The PDK used here is IHP SG13G2 with a modified .lib file: the timing, capacitance and power values were changed, while the .lef, .gds and wire RC files are unchanged. All results below are for the modified .lib, and differ from what the original PDK gives.

[config.mk]
export PLATFORM = ihp-sg13g2
export DESIGN_NAME = fetch_stage
export DESIGN_NICKNAME = d
export VERILOG_FILES = /design/src/rtl/cpu_types_pkg.sv /design/src/rtl/next_pc.sv /design/src/rtl/fetch_stage.sv
export SDC_FILE = /design/constraint.sdc
export NUM_CORES = 1
export LEC_CHECK = 0
export BUFFER_PORTS_ARGS = -buffer_cell sg13g2_buf_2
export CORE_MARGIN = 20
export CORE_UTILIZATION = 28
export DETAILED_ROUTE_END_ITERATION = 10
export LIB_FILES = /design/modified/sg13g2_stdcell_typ_1p20V_25C.lib
export REMOVE_ABC_BUFFERS = 1
export SETUP_SLACK_MARGIN = 0.4
export SYNTH_ARGS = -nofsm -noshare
export SYNTH_HDL_FRONTEND = slang
export SYNTH_SLANG_ARGS = --single-unit
[constraint.sdc]
create_clock -name CLK -period 3 [get_ports CLK]
set_input_delay 0.6 -clock CLK [delete_from_list [all_inputs] [get_ports CLK]]
set_output_delay 0.6 -clock CLK [all_outputs]
set_load 0.1 [all_outputs]
[src/rtl/cpu_types_pkg.sv]
// Shared types for the pipelined MIPS core.
// Word, opcode and PC-source encodings plus fetch FSM states.
package cpu_types_pkg;

  typedef logic [31:0] word_t;
  typedef logic [5:0]  opcode_t;
  typedef logic [5:0]  funct_t;

  typedef enum logic [1:0] {
    PC_SEQ = 2'b00,
    PC_BR  = 2'b01,
    PC_J   = 2'b10,
    PC_JR  = 2'b11
  } pc_src_t;

  localparam opcode_t HALT_OPCODE = 6'b111111;

  typedef enum logic {
    FETCH  = 1'b0,
    HALTED = 1'b1
  } fetch_state_t;

endpackage

[src/rtl/next_pc.sv]
// Redirect decision and target address from the EX-stage control flow.
// Purely combinational; consumed by the fetch PC register.
module next_pc
  import cpu_types_pkg::*;
(
  input  logic [1:0]  i_pc_src,
  input  logic        i_br_taken,
  input  word_t       i_pc4,
  input  logic [15:0] i_imm16,
  input  logic [25:0] i_addr26,
  input  word_t       i_rs,
  output logic        o_redirect,
  output word_t       o_target
);

  word_t w_br_off;

  assign w_br_off = {{14{i_imm16[15]}}, i_imm16, 2'b00};

  always_comb begin
    o_redirect = 1'b0;
    o_target   = i_pc4;
    unique case (pc_src_t'(i_pc_src))
      PC_SEQ: begin
        o_redirect = 1'b0;
        o_target   = i_pc4;
      end
      PC_BR: begin
        o_redirect = i_br_taken;
        o_target   = i_pc4 + w_br_off;
      end
      PC_J: begin
        o_redirect = 1'b1;
        o_target   = {i_pc4[31:28], i_addr26, 2'b00};
      end
      PC_JR: begin
        o_redirect = 1'b1;
        o_target   = i_rs;
      end
    endcase
  end

endmodule

[src/rtl/fetch_stage.sv]
// Instruction fetch: PC, icache request and IF/ID register.
// A HALT reaching decode freezes fetch until reset.
module fetch_stage
  import cpu_types_pkg::*;
#(
  parameter word_t   PC_INIT = 32'h0000_0000,
  parameter opcode_t HALT_OP = HALT_OPCODE
) (
  input  logic        CLK,
  input  logic        RST,
  input  logic        ihit,
  input  word_t       iload,
  output logic        iREN,
  output word_t       iaddr,
  input  logic        stall,
  input  logic [1:0]  ex_pc_src,
  input  logic        ex_br_taken,
  input  word_t       ex_pc4,
  input  logic [15:0] ex_imm16,
  input  logic [25:0] ex_addr26,
  input  word_t       ex_rs,
  output logic        ifid_valid,
  output word_t       ifid_instr,
  output word_t       ifid_pc4,
  output opcode_t     opcode,
  output funct_t      funct,
  output logic        halted
);

  fetch_state_t r_state;
  fetch_state_t w_state_next;

  word_t r_pc;
  word_t r_instr;
  word_t r_pc4;
  logic  r_valid;

  word_t w_pc_next;
  word_t w_instr_next;
  word_t w_pc4_next;
  logic  w_valid_next;

  word_t w_pc_plus4;
  word_t w_target;
  logic  w_redirect;
  logic  w_halt_hit;

  next_pc u_next_pc (
    .i_pc_src   (ex_pc_src),
    .i_br_taken (ex_br_taken),
    .i_pc4      (ex_pc4),
    .i_imm16    (ex_imm16),
    .i_addr26   (ex_addr26),
    .i_rs       (ex_rs),
    .o_redirect (w_redirect),
    .o_target   (w_target)
  );

  assign w_pc_plus4 = r_pc + 32'd4;
  assign w_halt_hit = r_valid & (r_instr[31:26] == HALT_OP) & ~stall;

  always_comb begin
    w_state_next = r_state;
    w_pc_next    = r_pc;
    w_valid_next = r_valid;
    w_instr_next = r_instr;
    w_pc4_next   = r_pc4;
    if (r_state == FETCH) begin
      // Redirect outranks halt so a squashed HALT never freezes fetch
      if (w_redirect) begin
        w_pc_next    = w_target;
        w_valid_next = 1'b0;
        w_instr_next = '0;
        w_pc4_next   = '0;
      end else if (w_halt_hit) begin
        w_state_next = HALTED;
      end else if (stall) begin
        w_pc_next = r_pc;
      end else if (ihit) begin
        w_pc_next    = w_pc_plus4;
        w_valid_next = 1'b1;
        w_instr_next = iload;
        w_pc4_next   = w_pc_plus4;
      end else begin
        w_valid_next = 1'b0;
        w_instr_next = '0;
        w_pc4_next   = '0;
      end
    end
  end

  always_ff @(posedge CLK) begin
    if (RST) begin
      r_state <= FETCH;
      r_pc    <= PC_INIT;
      r_valid <= 1'b0;
      r_instr <= '0;
      r_pc4   <= '0;
    end else begin
      r_state <= w_state_next;
      r_pc    <= w_pc_next;
      r_valid <= w_valid_next;
      r_instr <= w_instr_next;
      r_pc4   <= w_pc4_next;
    end
  end

  assign iREN       = (r_state == FETCH);
  assign iaddr      = r_pc;
  assign ifid_valid = r_valid;
  assign ifid_instr = r_instr;
  assign ifid_pc4   = r_pc4;
  assign opcode     = r_instr[31:26];
  assign funct      = r_instr[5:0];
  assign halted     = (r_state == HALTED);

endmodule

[ihp-sg13g2_excerpts/config.mk]
# Some lines of ihp-sg13g2/config.mk
# A value set with ?= is a default, which the design's own settings replace.
export DONT_USE_CELLS += \
sg13g2_lgcp_1 \
sg13g2_sighold \
sg13g2_slgcp_1 \
sg13g2_dfrbp_2
export MIN_ROUTING_LAYER    ?= Metal2
export MAX_ROUTING_LAYER    ?= Metal5
[ihp-sg13g2_excerpts/tech.lef]
# Some lines of ihp-sg13g2/lef/sg13g2_tech.lef
LAYER Metal2
  TYPE ROUTING ;
  DIRECTION VERTICAL ;
  PITCH 0.48 ;
  WIDTH 0.20 ;
END Metal2
LAYER Metal3
  TYPE ROUTING ;
  DIRECTION HORIZONTAL ;
  PITCH 0.42 ;
  WIDTH 0.20 ;
END Metal3
LAYER Metal4
  TYPE ROUTING ;
  DIRECTION VERTICAL ;
  PITCH 0.48 ;
  WIDTH 0.20 ;
END Metal4
LAYER Metal5
  TYPE ROUTING ;
  DIRECTION HORIZONTAL ;
  PITCH 0.42 ;
  WIDTH 0.20 ;
END Metal5
# Some lines of ihp-sg13g2/lef/sg13g2_stdcell.lef
SITE CoreSite
  CLASS CORE ;
  SIZE 0.48 BY 3.78 ;
END CoreSite
[ihp-sg13g2_excerpts/setRC.tcl]
# Some lines of ihp-sg13g2/setRC.tcl
# Resistance in kohm and capacitance in pF, per um of wire. Final timing uses extracted values instead.
set_layer_rc -layer Metal2 -resistance 2.53519E-03 -capacitance 1.69121E-04
set_layer_rc -layer Metal3 -resistance 1.54329E-03 -capacitance 1.82832E-04
set_layer_rc -layer Metal4 -resistance 6.31424E-04 -capacitance 1.66454E-04
set_layer_rc -layer Metal5 -resistance 6.84051E-04 -capacitance 8.57431E-05
set_wire_rc -signal -resistance 2.07259E-03 -capacitance 1.73072E-04
set_wire_rc -clock -resistance 2.48603E-03 -capacitance 1.44812E-04
[ihp-sg13g2_excerpts/modified/cells.lib]
/* Modified .lib (not the original IHP SG13G2 values) */
/* Excerpt of the modified library that the flow read. It holds, for a selection of cell families,
   the type with the most instances after synthesis of run 1. Some cells of the worst setup path
   after synthesis of run 1 are included. Some of that path's arcs have their delay table, with only
   the index points near the path's slews and loads. Of an arc's conditions, only those that set its
   delay on the path are kept. The other tables are samples, cut to their first index points.
   Everything else is left out. */
/* /design/modified/sg13g2_stdcell_typ_1p20V_25C.lib (modified) */
library (sg13g2_stdcell_typ_1p20V_25C) {
  delay_model : table_lookup;
  capacitive_load_unit (1,pf);
  leakage_power_unit : "1pW";
  time_unit : "1ns";
  voltage_unit : "1V";
  nom_voltage : 1.2;
  power_lut_template (POWER_7x7ds1) {
    variable_1 : input_transition_time;
    variable_2 : total_output_net_capacitance;
  }
  lu_table_template (TIMING_DELAY_7x7ds1) {
    variable_1 : input_net_transition;
    variable_2 : total_output_net_capacitance;
  }
  power_lut_template (passive_POWER_7x1ds1) {
    variable_1 : input_transition_time;
  }
  cell (sg13g2_a22oi_1) {
    area : 10.8486;
    cell_leakage_power : 194.411;
    pin (Y) {
      direction : "output";
      function : "!((A1*A2)+(B1*B2))";
      max_capacitance : 0.3;
      timing () {
        related_pin : "A1";
        timing_sense : negative_unate;
        timing_type : combinational;
        cell_rise (TIMING_DELAY_7x7ds1) {
          index_1 ("0.0186, 0.0966");
          index_2 ("0.001, 0.0234, 0.039");
          values ( \
            "0.0546161, 0.187406, 0.278498", \
            "0.0828483, 0.221045, 0.312514" \
          );
        }
      }
      internal_power () {
        related_pin : "B2";
        rise_power (POWER_7x7ds1) {
          index_1 ("0.0186, 0.0966, 0.174");
          index_2 ("0.001, 0.0234");
          values ( \
            "0.00191554, 0.00209642", \
            "0.00171952, 0.00192904", \
            "0.00175831, 0.00191467" \
          );
        }
      }
    }
    pin (A1) {
      direction : "input";
      capacitance : 0.00229667;
      rise_capacitance : 0.00227962;
      fall_capacitance : 0.00231372;
    }
    pin (A2) {
      direction : "input";
      capacitance : 0.00229081;
      rise_capacitance : 0.00232882;
      fall_capacitance : 0.0022528;
    }
    pin (B1) {
      direction : "input";
      capacitance : 0.00224802;
      rise_capacitance : 0.00234954;
      fall_capacitance : 0.00214652;
    }
    pin (B2) {
      direction : "input";
      capacitance : 0.00223139;
      rise_capacitance : 0.0022783;
      fall_capacitance : 0.00218448;
    }
  }
  cell (sg13g2_and2_1) {
    area : 9.072;
    cell_leakage_power : 172.013;
    pin (X) {
      direction : "output";
      function : "(A*B)";
      max_capacitance : 0.3;
      timing () {
        related_pin : "B";
        timing_sense : positive_unate;
        timing_type : combinational;
        cell_rise (TIMING_DELAY_7x7ds1) {
          index_1 ("0.0966, 0.174, 0.3294");
          index_2 ("0.001, 0.0234");
          values ( \
            "0.16794, 0.282833", \
            "0.202719, 0.319588", \
            "0.252886, 0.37392" \
          );
        }
      }
    }
    pin (A) {
      direction : "input";
      capacitance : 0.00284767;
      rise_capacitance : 0.00284969;
      fall_capacitance : 0.00284563;
    }
    pin (B) {
      direction : "input";
      capacitance : 0.00284045;
      rise_capacitance : 0.00290024;
      fall_capacitance : 0.00278067;
    }
  }
  cell (sg13g2_buf_1) {
    area : 7.2576;
    cell_leakage_power : 137.896;
    pin (X) {
      direction : "output";
      function : "A";
      max_capacitance : 0.3;
      timing () {
        related_pin : "A";
        timing_sense : positive_unate;
        timing_type : combinational;
        cell_fall (TIMING_DELAY_7x7ds1) {
          index_1 ("0.0186, 0.0966");
          index_2 ("0.001, 0.0234, 0.039");
          values ( \
            "0.0806284, 0.165073, 0.218444", \
            "0.130786, 0.217468, 0.27094" \
          );
        }
      }
    }
    pin (A) {
      direction : "input";
      capacitance : 0.00228602;
      rise_capacitance : 0.00231566;
      fall_capacitance : 0.00225639;
    }
  }
  cell (sg13g2_dfrbpq_1) {
    area : 48.9888;
    cell_leakage_power : 556.462;
    pin (Q) {
      direction : "output";
      function : "IQ";
      max_capacitance : 0.3;
      timing () {
        related_pin : "CLK";
        timing_sense : non_unate;
        timing_type : rising_edge;
        cell_rise (TIMING_DELAY_7x7ds1) {
          index_1 ("0.0186, 0.0966");
          index_2 ("0.0648, 0.108, 0.18");
          values ( \
            "0.437765, 0.593169, 0.852099", \
            "0.48704, 0.642547, 0.901642" \
          );
        }
      }
    }
    pin (CLK) {
      direction : "input";
      capacitance : 0.00229883;
      rise_capacitance : 0.00246456;
      fall_capacitance : 0.00210549;
      internal_power () {
        rise_power (passive_POWER_7x1ds1) {
          index_1 ("0.0186, 0.0966, 0.174");
          values ( \
            "0.00684902, 0.00660951, 0.00662588" \
          );
        }
      }
    }
    pin (D) {
      direction : "input";
      capacitance : 0.00117828;
      rise_capacitance : 0.00116991;
      fall_capacitance : 0.00118667;
    }
    pin (RESET_B) {
      direction : "input";
      capacitance : 0.00422193;
      rise_capacitance : 0.00423017;
      fall_capacitance : 0.00421506;
    }
    ff (IQ,IQN) {
      clear : "RESET_B'";
      clocked_on : "CLK";
      next_state : "D";
    }
  }
  cell (sg13g2_inv_1) {
    area : 5.4432;
    cell_leakage_power : 47.2524;
    pin (Y) {
      direction : "output";
      function : "!(A)";
      max_capacitance : 0.3;
      timing () {
        related_pin : "A";
        timing_sense : negative_unate;
        timing_type : combinational;
        cell_rise (TIMING_DELAY_7x7ds1) {
          index_1 ("0.0186, 0.0966");
          index_2 ("0.001, 0.0234, 0.039");
          values ( \
            "0.0353713, 0.146023, 0.220396", \
            "0.0685134, 0.219092, 0.296428" \
          );
        }
      }
    }
    pin (A) {
      direction : "input";
      capacitance : 0.00217926;
      rise_capacitance : 0.00221859;
      fall_capacitance : 0.00213994;
    }
  }
  cell (sg13g2_mux2_1) {
    area : 18.144;
    cell_leakage_power : 278.363;
    pin (X) {
      direction : "output";
      function : "(!S*A0)+(S*A1)";
      max_capacitance : 0.3;
      timing () {
        related_pin : "A0";
        timing_sense : positive_unate;
        timing_type : combinational;
        cell_rise (TIMING_DELAY_7x7ds1) {
          index_1 ("0.0186, 0.0966, 0.174");
          index_2 ("0.001, 0.0234");
          values ( \
            "0.104202, 0.197346", \
            "0.151042, 0.244625", \
            "0.182917, 0.277677" \
          );
        }
      }
    }
    pin (A0) {
      direction : "input";
      capacitance : 0.00205761;
      rise_capacitance : 0.00208903;
      fall_capacitance : 0.00202618;
    }
    pin (A1) {
      direction : "input";
      capacitance : 0.00213461;
      rise_capacitance : 0.00216591;
      fall_capacitance : 0.00210332;
    }
    pin (S) {
      direction : "input";
      capacitance : 0.00373723;
      rise_capacitance : 0.00377148;
      fall_capacitance : 0.00370298;
    }
  }
  cell (sg13g2_nand2_1) {
    area : 7.2576;
    cell_leakage_power : 82.8705;
    pin (Y) {
      direction : "output";
      function : "!(A*B)";
      max_capacitance : 0.3;
    }
    pin (A) {
      direction : "input";
      capacitance : 0.00271277;
      rise_capacitance : 0.00275198;
      fall_capacitance : 0.00267357;
    }
    pin (B) {
      direction : "input";
      capacitance : 0.00279943;
      rise_capacitance : 0.00291027;
      fall_capacitance : 0.00268859;
    }
  }
  cell (sg13g2_nand2b_1) {
    area : 9.072;
    pin (Y) {
      direction : "output";
      function : "!(!A_N*B)";
      max_capacitance : 0.3;
      timing () {
        related_pin : "A_N";
        timing_sense : positive_unate;
        timing_type : combinational;
        cell_rise (TIMING_DELAY_7x7ds1) {
          index_1 ("0.0186, 0.0966, 0.174");
          index_2 ("0.001, 0.0234");
          values ( \
            "0.0718841, 0.162237", \
            "0.117909, 0.209049", \
            "0.146935, 0.23891" \
          );
        }
      }
    }
    pin (A_N) {
      direction : "input";
      capacitance : 0.00210765;
      rise_capacitance : 0.00213577;
      fall_capacitance : 0.00207952;
    }
    pin (B) {
      direction : "input";
      capacitance : 0.00284385;
      rise_capacitance : 0.00295509;
      fall_capacitance : 0.00273262;
    }
  }
  cell (sg13g2_nor2_1) {
    area : 7.2576;
    cell_leakage_power : 121.068;
    pin (Y) {
      direction : "output";
      function : "!(A+B)";
      max_capacitance : 0.3;
      internal_power () {
        related_pin : "B";
        rise_power (POWER_7x7ds1) {
          index_1 ("0.0186, 0.0966, 0.174");
          index_2 ("0.001, 0.0234");
          values ( \
            "0.00118087, 0.00140174", \
            "0.00113677, 0.00126783", \
            "0.00121823, 0.00125614" \
          );
        }
      }
    }
    pin (A) {
      direction : "input";
      capacitance : 0.00228051;
      rise_capacitance : 0.00225914;
      fall_capacitance : 0.00230189;
    }
    pin (B) {
      direction : "input";
      capacitance : 0.00218929;
      rise_capacitance : 0.00224458;
      fall_capacitance : 0.00213401;
    }
  }
  cell (sg13g2_nor3_2) {
    area : 16.3296;
    pin (Y) {
      direction : "output";
      function : "!(A+B+C)";
      max_capacitance : 0.6;
      timing () {
        related_pin : "A";
        timing_sense : negative_unate;
        timing_type : combinational;
        cell_rise (TIMING_DELAY_7x7ds1) {
          index_1 ("0.0186, 0.0966");
          index_2 ("0.001, 0.0468");
          values ( \
            "0.111014, 0.436476", \
            "0.150876, 0.479975" \
          );
        }
      }
    }
    pin (A) {
      direction : "input";
      capacitance : 0.00431977;
      rise_capacitance : 0.00427043;
      fall_capacitance : 0.0043691;
    }
    pin (B) {
      direction : "input";
      capacitance : 0.00431385;
      rise_capacitance : 0.00431261;
      fall_capacitance : 0.00431508;
    }
    pin (C) {
      direction : "input";
      capacitance : 0.00417889;
      rise_capacitance : 0.00430736;
      fall_capacitance : 0.0040504;
    }
  }
  cell (sg13g2_o21ai_1) {
    area : 9.072;
    cell_leakage_power : 122.841;
    pin (Y) {
      direction : "output";
      function : "!((A1+A2)*B1)";
      max_capacitance : 0.3;
      timing () {
        related_pin : "B1";
        timing_sense : negative_unate;
        timing_type : combinational;
        when : "(!A1 * A2)";
        cell_fall (TIMING_DELAY_7x7ds1) {
          index_1 ("0.0186, 0.0966");
          index_2 ("0.001, 0.0234, 0.039");
          values ( \
            "0.0412189, 0.169318, 0.256075", \
            "0.0692802, 0.222622, 0.310684" \
          );
        }
      }
    }
    pin (A1) {
      direction : "input";
      capacitance : 0.00333783;
      rise_capacitance : 0.00342954;
      fall_capacitance : 0.00324613;
    }
    pin (A2) {
      direction : "input";
      capacitance : 0.00330719;
      rise_capacitance : 0.00349226;
      fall_capacitance : 0.00312212;
    }
    pin (B1) {
      direction : "input";
      capacitance : 0.00317753;
      rise_capacitance : 0.00326662;
      fall_capacitance : 0.00308844;
    }
  }
  cell (sg13g2_or2_1) {
    area : 9.072;
    cell_leakage_power : 76.9797;
    pin (X) {
      direction : "output";
      function : "(A+B)";
      max_capacitance : 0.3;
    }
    pin (A) {
      direction : "input";
      capacitance : 0.00241938;
      rise_capacitance : 0.00241011;
      fall_capacitance : 0.00242863;
    }
    pin (B) {
      direction : "input";
      capacitance : 0.00225118;
      rise_capacitance : 0.00230198;
      fall_capacitance : 0.00220036;
    }
  }
  cell (sg13g2_or3_1) {
    area : 12.7008;
    pin (X) {
      direction : "output";
      function : "(A+B+C)";
      max_capacitance : 0.3;
      timing () {
        related_pin : "A";
        timing_sense : positive_unate;
        timing_type : combinational;
        cell_fall (TIMING_DELAY_7x7ds1) {
          index_1 ("0.0186, 0.0966, 0.174");
          index_2 ("0.001, 0.0234, 0.039");
          values ( \
            "0.176843, 0.276519, 0.32689", \
            "0.212764, 0.312646, 0.363492", \
            "0.23784, 0.339295, 0.390193" \
          );
        }
      }
    }
    pin (A) {
      direction : "input";
      capacitance : 0.00254235;
      rise_capacitance : 0.00255271;
      fall_capacitance : 0.00253199;
    }
    pin (B) {
      direction : "input";
      capacitance : 0.00247708;
      rise_capacitance : 0.00251309;
      fall_capacitance : 0.00244106;
    }
    pin (C) {
      direction : "input";
      capacitance : 0.00235502;
      rise_capacitance : 0.0024494;
      fall_capacitance : 0.00226064;
    }
  }
  cell (sg13g2_tiehi) {
    area : 7.2576;
    cell_leakage_power : 85.9378;
    pin (L_HI) {
      direction : "output";
      function : "1";
    }
  }
  cell (sg13g2_xnor2_1) {
    area : 14.5152;
    cell_leakage_power : 146.075;
    pin (Y) {
      direction : "output";
      function : "!(A^B)";
      max_capacitance : 0.3;
      timing () {
        related_pin : "A";
        timing_sense : non_unate;
        timing_type : combinational;
        cell_rise (TIMING_DELAY_7x7ds1) {
          index_1 ("0.0186, 0.0966");
          index_2 ("0.001, 0.0234");
          values ( \
            "0.0854019, 0.292672", \
            "0.128642, 0.343175" \
          );
        }
      }
    }
    pin (A) {
      direction : "input";
      capacitance : 0.00432878;
      rise_capacitance : 0.00435433;
      fall_capacitance : 0.00430322;
    }
    pin (B) {
      direction : "input";
      capacitance : 0.003918;
      rise_capacitance : 0.0039344;
      fall_capacitance : 0.0039016;
    }
  }
}
(results with the modified .lib)
The excerpt's cells in the synthesized netlist of run 1
Instances and area: nor2_1 (number 120, total area 870.9 um^2); dfrbpq_1 (number 98, total area 4800.9 um^2); o21ai_1 (number 95, total area 861.8 um^2); buf_1 (number 92, total area 667.7 um^2); a22oi_1 (number 86, total area 933.0 um^2); nand2_1 (number 62, total area 450.0 um^2); inv_1 (number 43, total area 234.1 um^2); xnor2_1 (number 38, total area 551.6 um^2); nand2b_1 (number 19, total area 172.4 um^2); or2_1 (number 19, total area 172.4 um^2); and2_1 (number 12, total area 108.9 um^2); mux2_1 (number 11, total area 199.6 um^2); nor3_2 (number 2, total area 32.7 um^2); or3_1 (number 2, total area 25.4 um^2); tiehi (number 1, total area 7.3 um^2); other types (20) (number 269, total area 2993.8 um^2); total (number 969, total area 13082.2 um^2).

Worst setup path after synthesis of run 1, arc by arc
OpenSTA, ideal clock, no wires.

Kind: reg-to-reg. Launch clock arrival: 0.0000 ns.

Arcs: dfrbpq_1 (pins CLK->Q, transitions rise->rise, input slew 0.0000 ns, load 0.1175 pF, arc delay 0.6156 ns); buf_16 (pins A->X, transitions rise->rise, input slew 0.6247 ns, load 0.0259 pF, arc delay 0.3150 ns); nand3_1 (pins A->Y, transitions rise->fall, input slew 0.0715 ns, load 0.0036 pF, arc delay 0.1074 ns); buf_4 (pins A->X, transitions fall->fall, input slew 0.1582 ns, load 0.0151 pF, arc delay 0.1984 ns); or4_2 (pins A->X, transitions fall->fall, input slew 0.0491 ns, load 0.0023 pF, arc delay 0.3256 ns); buf_1 (pins A->X, transitions fall->fall, input slew 0.0730 ns, load 0.0131 pF, arc delay 0.1621 ns); or3_1 (pins A->X, transitions fall->fall, input slew 0.0777 ns, load 0.0023 pF, arc delay 0.2097 ns); buf_1 (pins A->X, transitions fall->fall, input slew 0.0471 ns, load 0.0128 pF, arc delay 0.1437 ns); nor3_2 (pins A->Y, transitions fall->rise, input slew 0.0754 ns, load 0.0155 pF, arc delay 0.2440 ns); nand2_1 (pins B->Y, transitions rise->fall, input slew 0.2452 ns, load 0.0124 pF, arc delay 0.2100 ns); o21ai_1 (pins A2->Y, transitions fall->rise, input slew 0.2363 ns, load 0.0029 pF, arc delay 0.1847 ns); and2_1 (pins B->X, transitions rise->rise, input slew 0.1343 ns, load 0.0021 pF, arc delay 0.1907 ns); nand2b_1 (pins A_N->Y, transitions rise->rise, input slew 0.0445 ns, load 0.0033 pF, arc delay 0.0963 ns); o21ai_1 (pins B1->Y, transitions rise->fall, input slew 0.0549 ns, load 0.0012 pF, arc delay 0.0554 ns).

Data arrival time: 3.0586 ns. Required time: 2.8319 ns. Path slack: -0.2266 ns.

(results with the modified .lib)
==> metrics.txt, run 1 <==
vias per cell=~6; first-pass GRT wire length=61,000 um; critical path's largest stage delay=0.32 ns; antenna violations before repair=0; DRT Pass-1 Iters=4; Worst Path Buf+Inv=3; slew margin rel.=0.829; ant diodes=0; Worst Path Required=around 3.3 ns; RSZ-0062 raised after global routing=yes; wire length on Metal2=roughly 21,000 um; most common cell in the synthesized netlist=nor2_1; Clock power frac=0.329; Final Hold Vio Count=0; Final #Nets=about 1,500; crit share post-route=0.861; Clk pin slew, worst setup/hold paths=approximately 0.050 ns; Die Span Y=256 um; fin cells=roughly 1,400; Logic pwr share=0.227; crit-path most repeated cell=nand3_1; WL final=~43,000 um; Worst Hold Class=in2reg; tapcell count=0; Slew Limit Fails=0; CTS tree=built; Switch Pwr=0.918 mW; synth top area cells=dfrbpq_1, a22oi_1, nor2_1; PortBufs=~260; synthesized area per cell=between 10 and 15 sq um; failing checks=max-fanout violations; Final ANT Viol Nets=0; endpoint class of the critical path=flip-flop; Yosys cell types=35; post-synth top area share=0.367; Static Leak=2660 nW; Root Driver=buf_8; Initial DRC Count=around 580; gr usage total=0.0830; post-synth top area cell=dfrbpq_1; Max VDD drop=about 3100 uV; Metal4 WL=around 2800 um; CTS sink count=98; RD Place Congestion=around 0.54; total gr overflow=0; Worst EP arrival=a little under 3 ns; site row count=56; FF+latch count, synth=just under 100; Metal3 WL=19,000 um; min Tclk post-route=2.58 ns; crit path launch type=flip-flop; Area Growth Syn to Fin=31.3%; sequential power share=0.444; DRC=0; IO Pins=about 260; sequential share of the synthesized area=0.367; top cells by count, synth=nor2_1, dfrbpq_1, o21ai_1; largest net degree at the start of global routing=17; FF-to-FF setup slack=0.42 ns; Clock Latency Late Sink=between 0.4 and 0.5 ns; final core occ=0.376; # H-tree levels=4; top_reg_cell synth=dfrbpq_1; die width=256 um; CP max-delay cell=dfrbpq_1; Int Power=between 1.5 and 2 mW; Worst Max-Slew Pin Slew=0.430 ns; clock buffer depth=2; Num CTS Buffers=17; Syn Inst Count=between 900 and 1,000; WHS=0.344 ns; CP top delay family=simple AND/OR/NAND/NOR gates; status=finished with violations; final worst clock skew=between 0.004 and 0.005 ns; ratio of cells with drive above 1 in the final layout=0.223; Switching Share=0.348; MaxCap Viol Count=0; Initial Util=0.286; WL/cell=just over 30 um; max-fanout violation count=1; Pwr per Cell Area=about 150 nW/um^2; Max Fclk=a little under 400 MHz; Placed Instances=between 1,000 and 1,500; Final setup viols=0; vias=8,333; hold_buf cts=0; DP HPWL=approximately 36,000 um; core area=roughly 46,000 sq um; crit path cell chain=nand3_1 > nor4_2 > nand4_1 > buf_4 > nor3_2 > buf_2 > nand3_1 > buf_1 > xnor2_1 > a22oi_1 > nor2_1; Syn Std Cell Area=between 10,000 and 15,000 sq um; crit-path max FO=6; die area=between 60,000 and 70,000 sq um; Synth Warn #=1; CP Class=reg2reg; vias in the first global route=8,079
[routing by layer]
| layer | vias up | GRT usage | share of wire |
|---|---|---|---|
| Metal2 | 3820 | 0.203 | 0.49 |
| Metal4 | 6 | 0.00758 | 0.065 |
| Metal1 | 4188 | - | - |
| Metal5 | - | 0 | 0.00084 |
| Metal3 | 319 | 0.130 | 0.44 |
[power by group through the flow]
stage | clock [mW] | sequential, mW | combinational [mW]
global route | 0.943 | 1.17 | 0.655
finish | 0.867 | 1.17 | 0.597
global placement | 0 | 1.19 | 0.581
floorplan | 0 | 1.36 | 0.188
detailed placement | 0 | 1.19 | 0.586
CTS | 0.894 | 1.17 | 0.590
[cell usage in the layout, fill, tap and decap left out, types with 11 or more instances in the layout]
cell type  instances
buf_2            267
buf_1            125
nor2_1           117
tiehi             98
o21ai_1           95
dfrbpq_1          94
a22oi_1           86
a21oi_1           82
nand2_1           61
inv_1             43
xnor2_1           38
nand3_1           31
xor2_1            28
nor3_1            24
nand4_1           20
or2_1             19
nand2b_1          19
a221oi_1          19
a21o_1            18
buf_16            16
and2_1            12
mux2_1            11
[worst reg2reg max path: stages (launching register included)]
cell and delay (ns):
dfrbpq_1 0.32, nand3_1 0.24, nor4_2 0.24, nand4_1 0.21
buf_4 0.21, nor3_2 0.25, buf_2 0.27, nand3_1 0.19
buf_1 0.18, xnor2_1 0.16, a22oi_1 0.09, nor2_1 0.06
[stage by stage]
stage | power (mW) | area (sq um) | worst slack [ns] | setup TNS, ns
4_1_cts | 2.65 | 17000 | 0.408 | 0
3_3_place_gp | 1.77 | 16100 | 0.0831 | 0
5_1_grt | 2.77 | 17200 | 0.181 | 0
2_1_floorplan | 1.55 | 13000 | -1.84 | -91.85
3_5_place_dp | 1.77 | 16100 | 0.0536 | 0
6_report | 2.63 | 17200 | 0.417 | 0
[worst paths after layout]
check,start,cells past startpoint,to
min,iload[26],3,ifid_instr[26]$_SDFFE_PP0P_
min reg2reg,ifid_pc4[29]$_SDFFE_PP0P_,2,ifid_pc4[29]$_SDFFE_PP0P_
max,iaddr[7]$_SDFFE_PP0P_,11,ifid_pc4[24]$_SDFFE_PP0P_
max reg2reg,iaddr[7]$_SDFFE_PP0P_,11,ifid_pc4[24]$_SDFFE_PP0P_
[cell type report]
class	instances	area (sq um)
timing repair buffer	381	3270
multi-input combinational	730	7310
sequential	98	4810
fill	3074	28500
clock buffer	31	851
tie	98	711
inverter	43	234
[flip-flops by register name (all words and copies together) (netlist names)]
register    count
ifid_valid      1
halted          1
iaddr          32
ifid_instr     32
ifid_pc4       32
[repair_timing]
action	CTS	global route
setup buffers	5	15
resized for setup	5	13
pin swaps	3	19
setup endpoints to repair	13	26
endpoints found under the hold margin	0	0
[cell families after synthesis]
family                    share of synthesized area
AOI/OAI and AO/OA                             0.236
xor gates and xnor gates                     0.0732
buffers and inverters                        0.0778
DFF                                           0.367
muxes                                        0.0153
other                                      0.000555
and+or+nand+nor                               0.230
(Power assumes the default switching activity.)
==> inputs of run 2 (changes only) <==
Settings changed: SYNTH_HIERARCHICAL set to 1.
(results with the modified .lib)
==> metrics.txt, run 2 <==
CTS sink count=around 100; gr usage total=0.0799; sequential share of the synthesized area=0.340; ratio of cells with drive above 1 in the final layout=0.229; crit path setup slack, layout=roughly 0.23 ns; hold_buf cts=0; Overall Power=~2.7 mW; max-fanout violation count=1; die width=about 260 um; Logic pwr share=0.239; largest net degree at the start of global routing=17; fillers=3,215; top cells by count, synth=nor2_1, dfrbpq_1, o21ai_1; vias per cell=approximately 6; Initial Util=0.287; endpoint class of the critical path=flip-flop; Clock power frac=0.320; MaxCap Viol Count=0; crit share post-route=0.925; failing checks=max-fanout violations; synthesized area per cell=14.2 sq um; DRT Pass-1 Iters=5; site row count=slightly below 60; ant diodes=0; Pwr per Cell Area=142 nW/um^2; top_reg_cell synth=dfrbpq_1; Worst Hold Class=in2reg; wire length on Metal2=22,300 um; most common cell in the synthesized netlist=nor2_1; crit path launch type=input port; Slew Limit Fails=0; synth top area cells=dfrbpq_1, a22oi_1, o21ai_1; Area Growth Syn to Fin=32.5%; Worst EP arrival=around 3.1 ns; area occupied by multi-input gates=8100 sq um; tapcell count=0; post-synth top area share=0.340; IO Pins=256; PortBufs=roughly 260; core area=roughly 49,000 sq um; Worst Max-Slew Pin Slew=about 0.55 ns; vias=just under 9,000; RD Place Congestion=0.549; Worst Path Required=between 3 and 4 ns; FF+latch area=slightly below 5000 sq um; Max Fclk=around 360 MHz; Final setup viols=0; Final Hold Vio Count=0; pre-CTS setup slack=-0.289 ns; Synth Warn #=4; # H-tree levels=4; CP Class=in2reg; RSZ-0062 raised after global routing=yes; commonest non-fill, non-tap cells in the layout=buf_2, buf_1, nor2_1; Syn Inst Count=between 900 and 1,000; DRC=0; final worst clock skew=0.00421 ns; FF+latch count, synth=between 90 and 100; slew margin rel.=0.782; Int Power=between 1.5 and 2 mW; vias in the first global route=a little under 9,000; Metal4 WL=between 2000 and 2500 um; Final #Nets=between 1,500 and 2,000; Switching Share=0.341; total gr overflow=0; Clock Latency Late Sink=slightly below 0.5 ns; CTS tree=built; Metal3 WL=between 15,000 and 20,000 um; clock buffer depth=2; die area=roughly 70,000 sq um; min Tclk post-route=2.77 ns; Max VDD drop=3420 uV; max layer used=Metal5; Yosys cell types=37; Final ANT Viol Nets=0; Initial DRC Count=551; Root Driver=buf_8; Num CTS Buffers=17; WL/cell=30.3 um; antenna violations before repair=0; sequential power share=0.441; crit-path max FO=4; commonest non-fill, non-tap cell in the layout=buf_2; WL final=roughly 44,000 um; Syn Std Cell Area=between 10,000 and 15,000 sq um; post-synth top area cell=dfrbpq_1; Clk pin slew, worst setup/hold paths=~0.05 ns; status=finished with violations; first-pass GRT wire length=between 60,000 and 70,000 um; Die Span Y=265 um; Static Leak=2870 nW; DP HPWL=around 36,000 um; final core occ=0.381; Switch Pwr=0.907 mW
## run 2: cell type report
type,instances,share of cell area
Multi-Input combinational cell,753,0.433
Sequential cell,98,0.256
Timing Repair Buffer,443,0.216
Clock buffer,31,0.0455
Tie cell,98,0.0380
Inverter,36,0.0110
## run 2: cell families after synthesis
kind of cell	Yosys count	synth area share
compound gates	272	0.193
mux	27	0.0502
buf+inv	143	0.0957
other cells	1	0.000514
flops	98	0.340
simple gates	395	0.260
xor+xnor	59	0.0607
## run 2: routing by layer
layer   vias to the layer above  GRT usage
Metal5                        -          0
Metal4                        2    0.00229
Metal3                      324      0.129
Metal2                     4071      0.195
Metal1                     4447          -
## run 2: power groups by stage
stage / registers (mW) / clock network (mW) / logic, mW
floorplan: 1.35 / 0 / 0.204
global placement: 1.19 / 0 / 0.596
detailed placement: 1.19 / 0 / 0.603
CTS: 1.17 / 0.874 / 0.611
global route: 1.18 / 0.926 / 0.695
finish: 1.17 / 0.850 / 0.635
## run 2: what timing repair did
item / 4_1_cts / 5_1_grt
resized for setup: 9 / 46
pin swaps: 18 / 48
setup buffers: 11 / 7
endpoints found under the setup margin: 12 / 21
## run 2: worst paths after layout
check,startpoint,end,slack (ns),cells after the start
max reg2reg,iaddr[3]$_SDFFE_PP0P_,iaddr[13]$_SDFFE_PP0P_,0.62,7
min reg2reg,ifid_instr[12]$_SDFFE_PP0P_,ifid_instr[12]$_SDFFE_PP0P_,0.39,2
min,iload[12],ifid_instr[12]$_SDFFE_PP0P_,0.36,3
max,ex_imm16[8],iaddr[13]$_SDFFE_PP0P_,0.23,19
## run 2: critical path: stages
cell,delay [ns]
buf_16,0.09
a21oi_2,0.08
buf_1,0.13
buf_1,0.13
buf_1,0.12
buf_1,0.13
buf_1,0.15
buf_1,0.13
buf_1,0.13
buf_1,0.14
buf_1,0.13
nand2b_2,0.15
nand3_1,0.13
a21oi_2,0.10
xor2_1,0.18
mux4_1,0.26
and2_1,0.16
o21ai_1,0.08
a21oi_1,0.07
## run 2: through the flow
step           setup TNS (ns)  std cells  cell area, sq um  hold WS, ns
4_1_cts                     0       1452             18300        0.315
3_5_place_dp            -2.36       1410             17300        0.374
6_report                    0       1459             18700        0.360
2_1_floorplan          -38.42        985             13700        0.663
5_1_grt                     0       1459             18700        0.333
3_3_place_gp            -1.71       1410             17300        0.367
==> inputs of run 3 (changes only) <==
Settings changed: CORE_ASPECT_RATIO set to 0.9, SLEW_MARGIN set to 40.
(results with the modified .lib)
==> metrics.txt, run 3 (same netlist as run 2, synthesis figures left out) <==
max-fanout violation count=1; vias in the first global route=8,976; RD Place Congestion=just under 0.6; terminus of the critical flop-to-flop path=ifid_instr[28]$_SDFFE_PP0P_; endpoint class of the critical path=flip-flop; # H-tree levels=4; Die Span Y=about 250 um; crit path launch type=input port; HP Start=iload[3]; Overall Power=between 2 and 3 mW; PortBufs=about 260; Final ANT Viol Nets=0; CP startpoint=ex_pc4[5]; CP Class=in2reg; final core occ=0.383; MaxCap Viol Count=0; total gr overflow=0; Root Driver=buf_8; first-pass GRT wire length=between 60,000 and 70,000 um; IO Pins=roughly 260; Worst Path Required=3.31 ns; Final setup viols=0; min Tclk post-route=roughly 2.8 ns; commonest non-fill, non-tap cells in the layout=buf_2, buf_1, nor2_1, dfrbpq_1, tiehi; slew margin rel.=0.655; Initial Util=0.288; Area Growth Syn to Fin=33.2%; commonest non-fill, non-tap cell in the layout=buf_2; Num CTS Buffers=17; ant diodes=0; clock buffer depth=2; DRT Pass-1 Iters=6; Pwr per Cell Area=141 nW/um^2; die width=around 280 um; Final Cell Area=around 19,000 sq um; Clock Latency Late Sink=roughly 0.49 ns; fin cells=1,474; FF-to-FF setup slack=0.53 ns; hold_buf cts=0; Worst Hold Class=in2reg; Clk pin slew, worst setup/hold paths=0.05 ns; Static Leak=~2900 nW; WL final=44,300 um; CTS tree=built; largest net degree at the start of global routing=17; ratio of cells with drive above 1 in the final layout=0.226; Max VDD drop=roughly 5200 uV; DRC=0; gr usage total=0.0812; failing checks=max-fanout violations; status=finished with violations; Worst Max-Slew Pin Slew=0.866 ns; RSZ-0062 raised after global routing=yes; DP HPWL=between 30,000 and 40,000 um; CTS sink count=98; Final #Nets=1,607; WL/cell=approximately 30 um; core area=49,100 sq um; Placed Instances=between 1,000 and 1,500; crit share post-route=0.917; antenna violations before repair=0; Placed Area=about 17,000 sq um; last element of the critical path=iaddr[22]$_SDFFE_PP0P_; Initial DRC Count=approximately 520; worst reg2reg path depth=7; Max Fclk=363 MHz; final worst clock skew=0.00749 ns; vias per cell=between 5 and 6; tapcell count=0; Worst EP arrival=3.07 ns; site row count=55; Final Hold Vio Count=0; die area=~70,000 sq um; vias=between 8,000 and 9,000; reg2reg start=ifid_instr[26]$_SDFFE_PP0P_; Slew Limit Fails=0; crit-path max FO=4; post-route setup TNS=0 ns
==> run 3: what timing repair did <==
| action | CTS | global route |
|---|---|---|
| hold endpoints to repair | 0 | 0 |
| pin swaps | 43 | 34 |
| setup endpoints to repair | 16 | 26 |
| resized for setup | 26 | 27 |
| setup buffers | 21 | 11 |
==> run 3: report_power, final <==
part / total (mW) / switching, mW / internal, mW
sequential: 1.17 / 0.0431 / 1.13
combinational: 0.639 / 0.470 / 0.169
clock: 0.848 / 0.394 / 0.451
==> run 3: per-layer routing <==
| metal | up-vias | routed length, um | global-route usage |
|---|---|---|---|
| Metal2 | 4058 | 21200 | 0.187 |
| Metal5 | - | 50 | 0 |
| Metal1 | 4481 | - | - |
| Metal3 | 268 | 21200 | 0.139 |
| Metal4 | 7 | 1910 | 0.00310 |
==> run 3: layout make-up <==
class,instances,area (sq um)
tie cells,98,711
flip-flops and latches,98,4800
inverters,36,205
multi-input cells,753,8090
clock buffers,31,851
fillers,3216,30300
repair buffers,458,4160
==> run 3: worst min path at each step <==
stage	endpoint	slack [ns]	cells after the start
floorplan	halted$_SDFF_PP0_	0.66	1
global placement	ifid_pc4[20]$_SDFFE_PP0P_	0.37	2
detailed placement	ifid_pc4[20]$_SDFFE_PP0P_	0.38	2
CTS	ifid_instr[3]$_SDFFE_PP0P_	0.32	3
global route	ifid_instr[3]$_SDFFE_PP0P_	0.32	3
finish	ifid_instr[3]$_SDFFE_PP0P_	0.36	3
==> run 3: worst max-delay path, stage by stage <==
cell      delay (ns)
buf_2           0.11
a21oi_2         0.07
nand2b_1        0.14
and4_1          0.28
a221oi_1        0.10
buf_2           0.19
buf_1           0.13
buf_1           0.12
o21ai_1         0.33
and3_1          0.34
o21ai_1         0.10
xnor2_1         0.19
mux2_1          0.18
a22oi_1         0.10
o21ai_1         0.10
==> run 3: per-stage QoR <==
step	hold slack (ns)	setup WS (ns)
2_1_floorplan	0.663	-0.703
3_3_place_gp	0.368	-0.344
3_5_place_dp	0.377	-0.429
4_1_cts	0.322	0.311
5_1_grt	0.324	0.0829
6_report	0.358	0.248
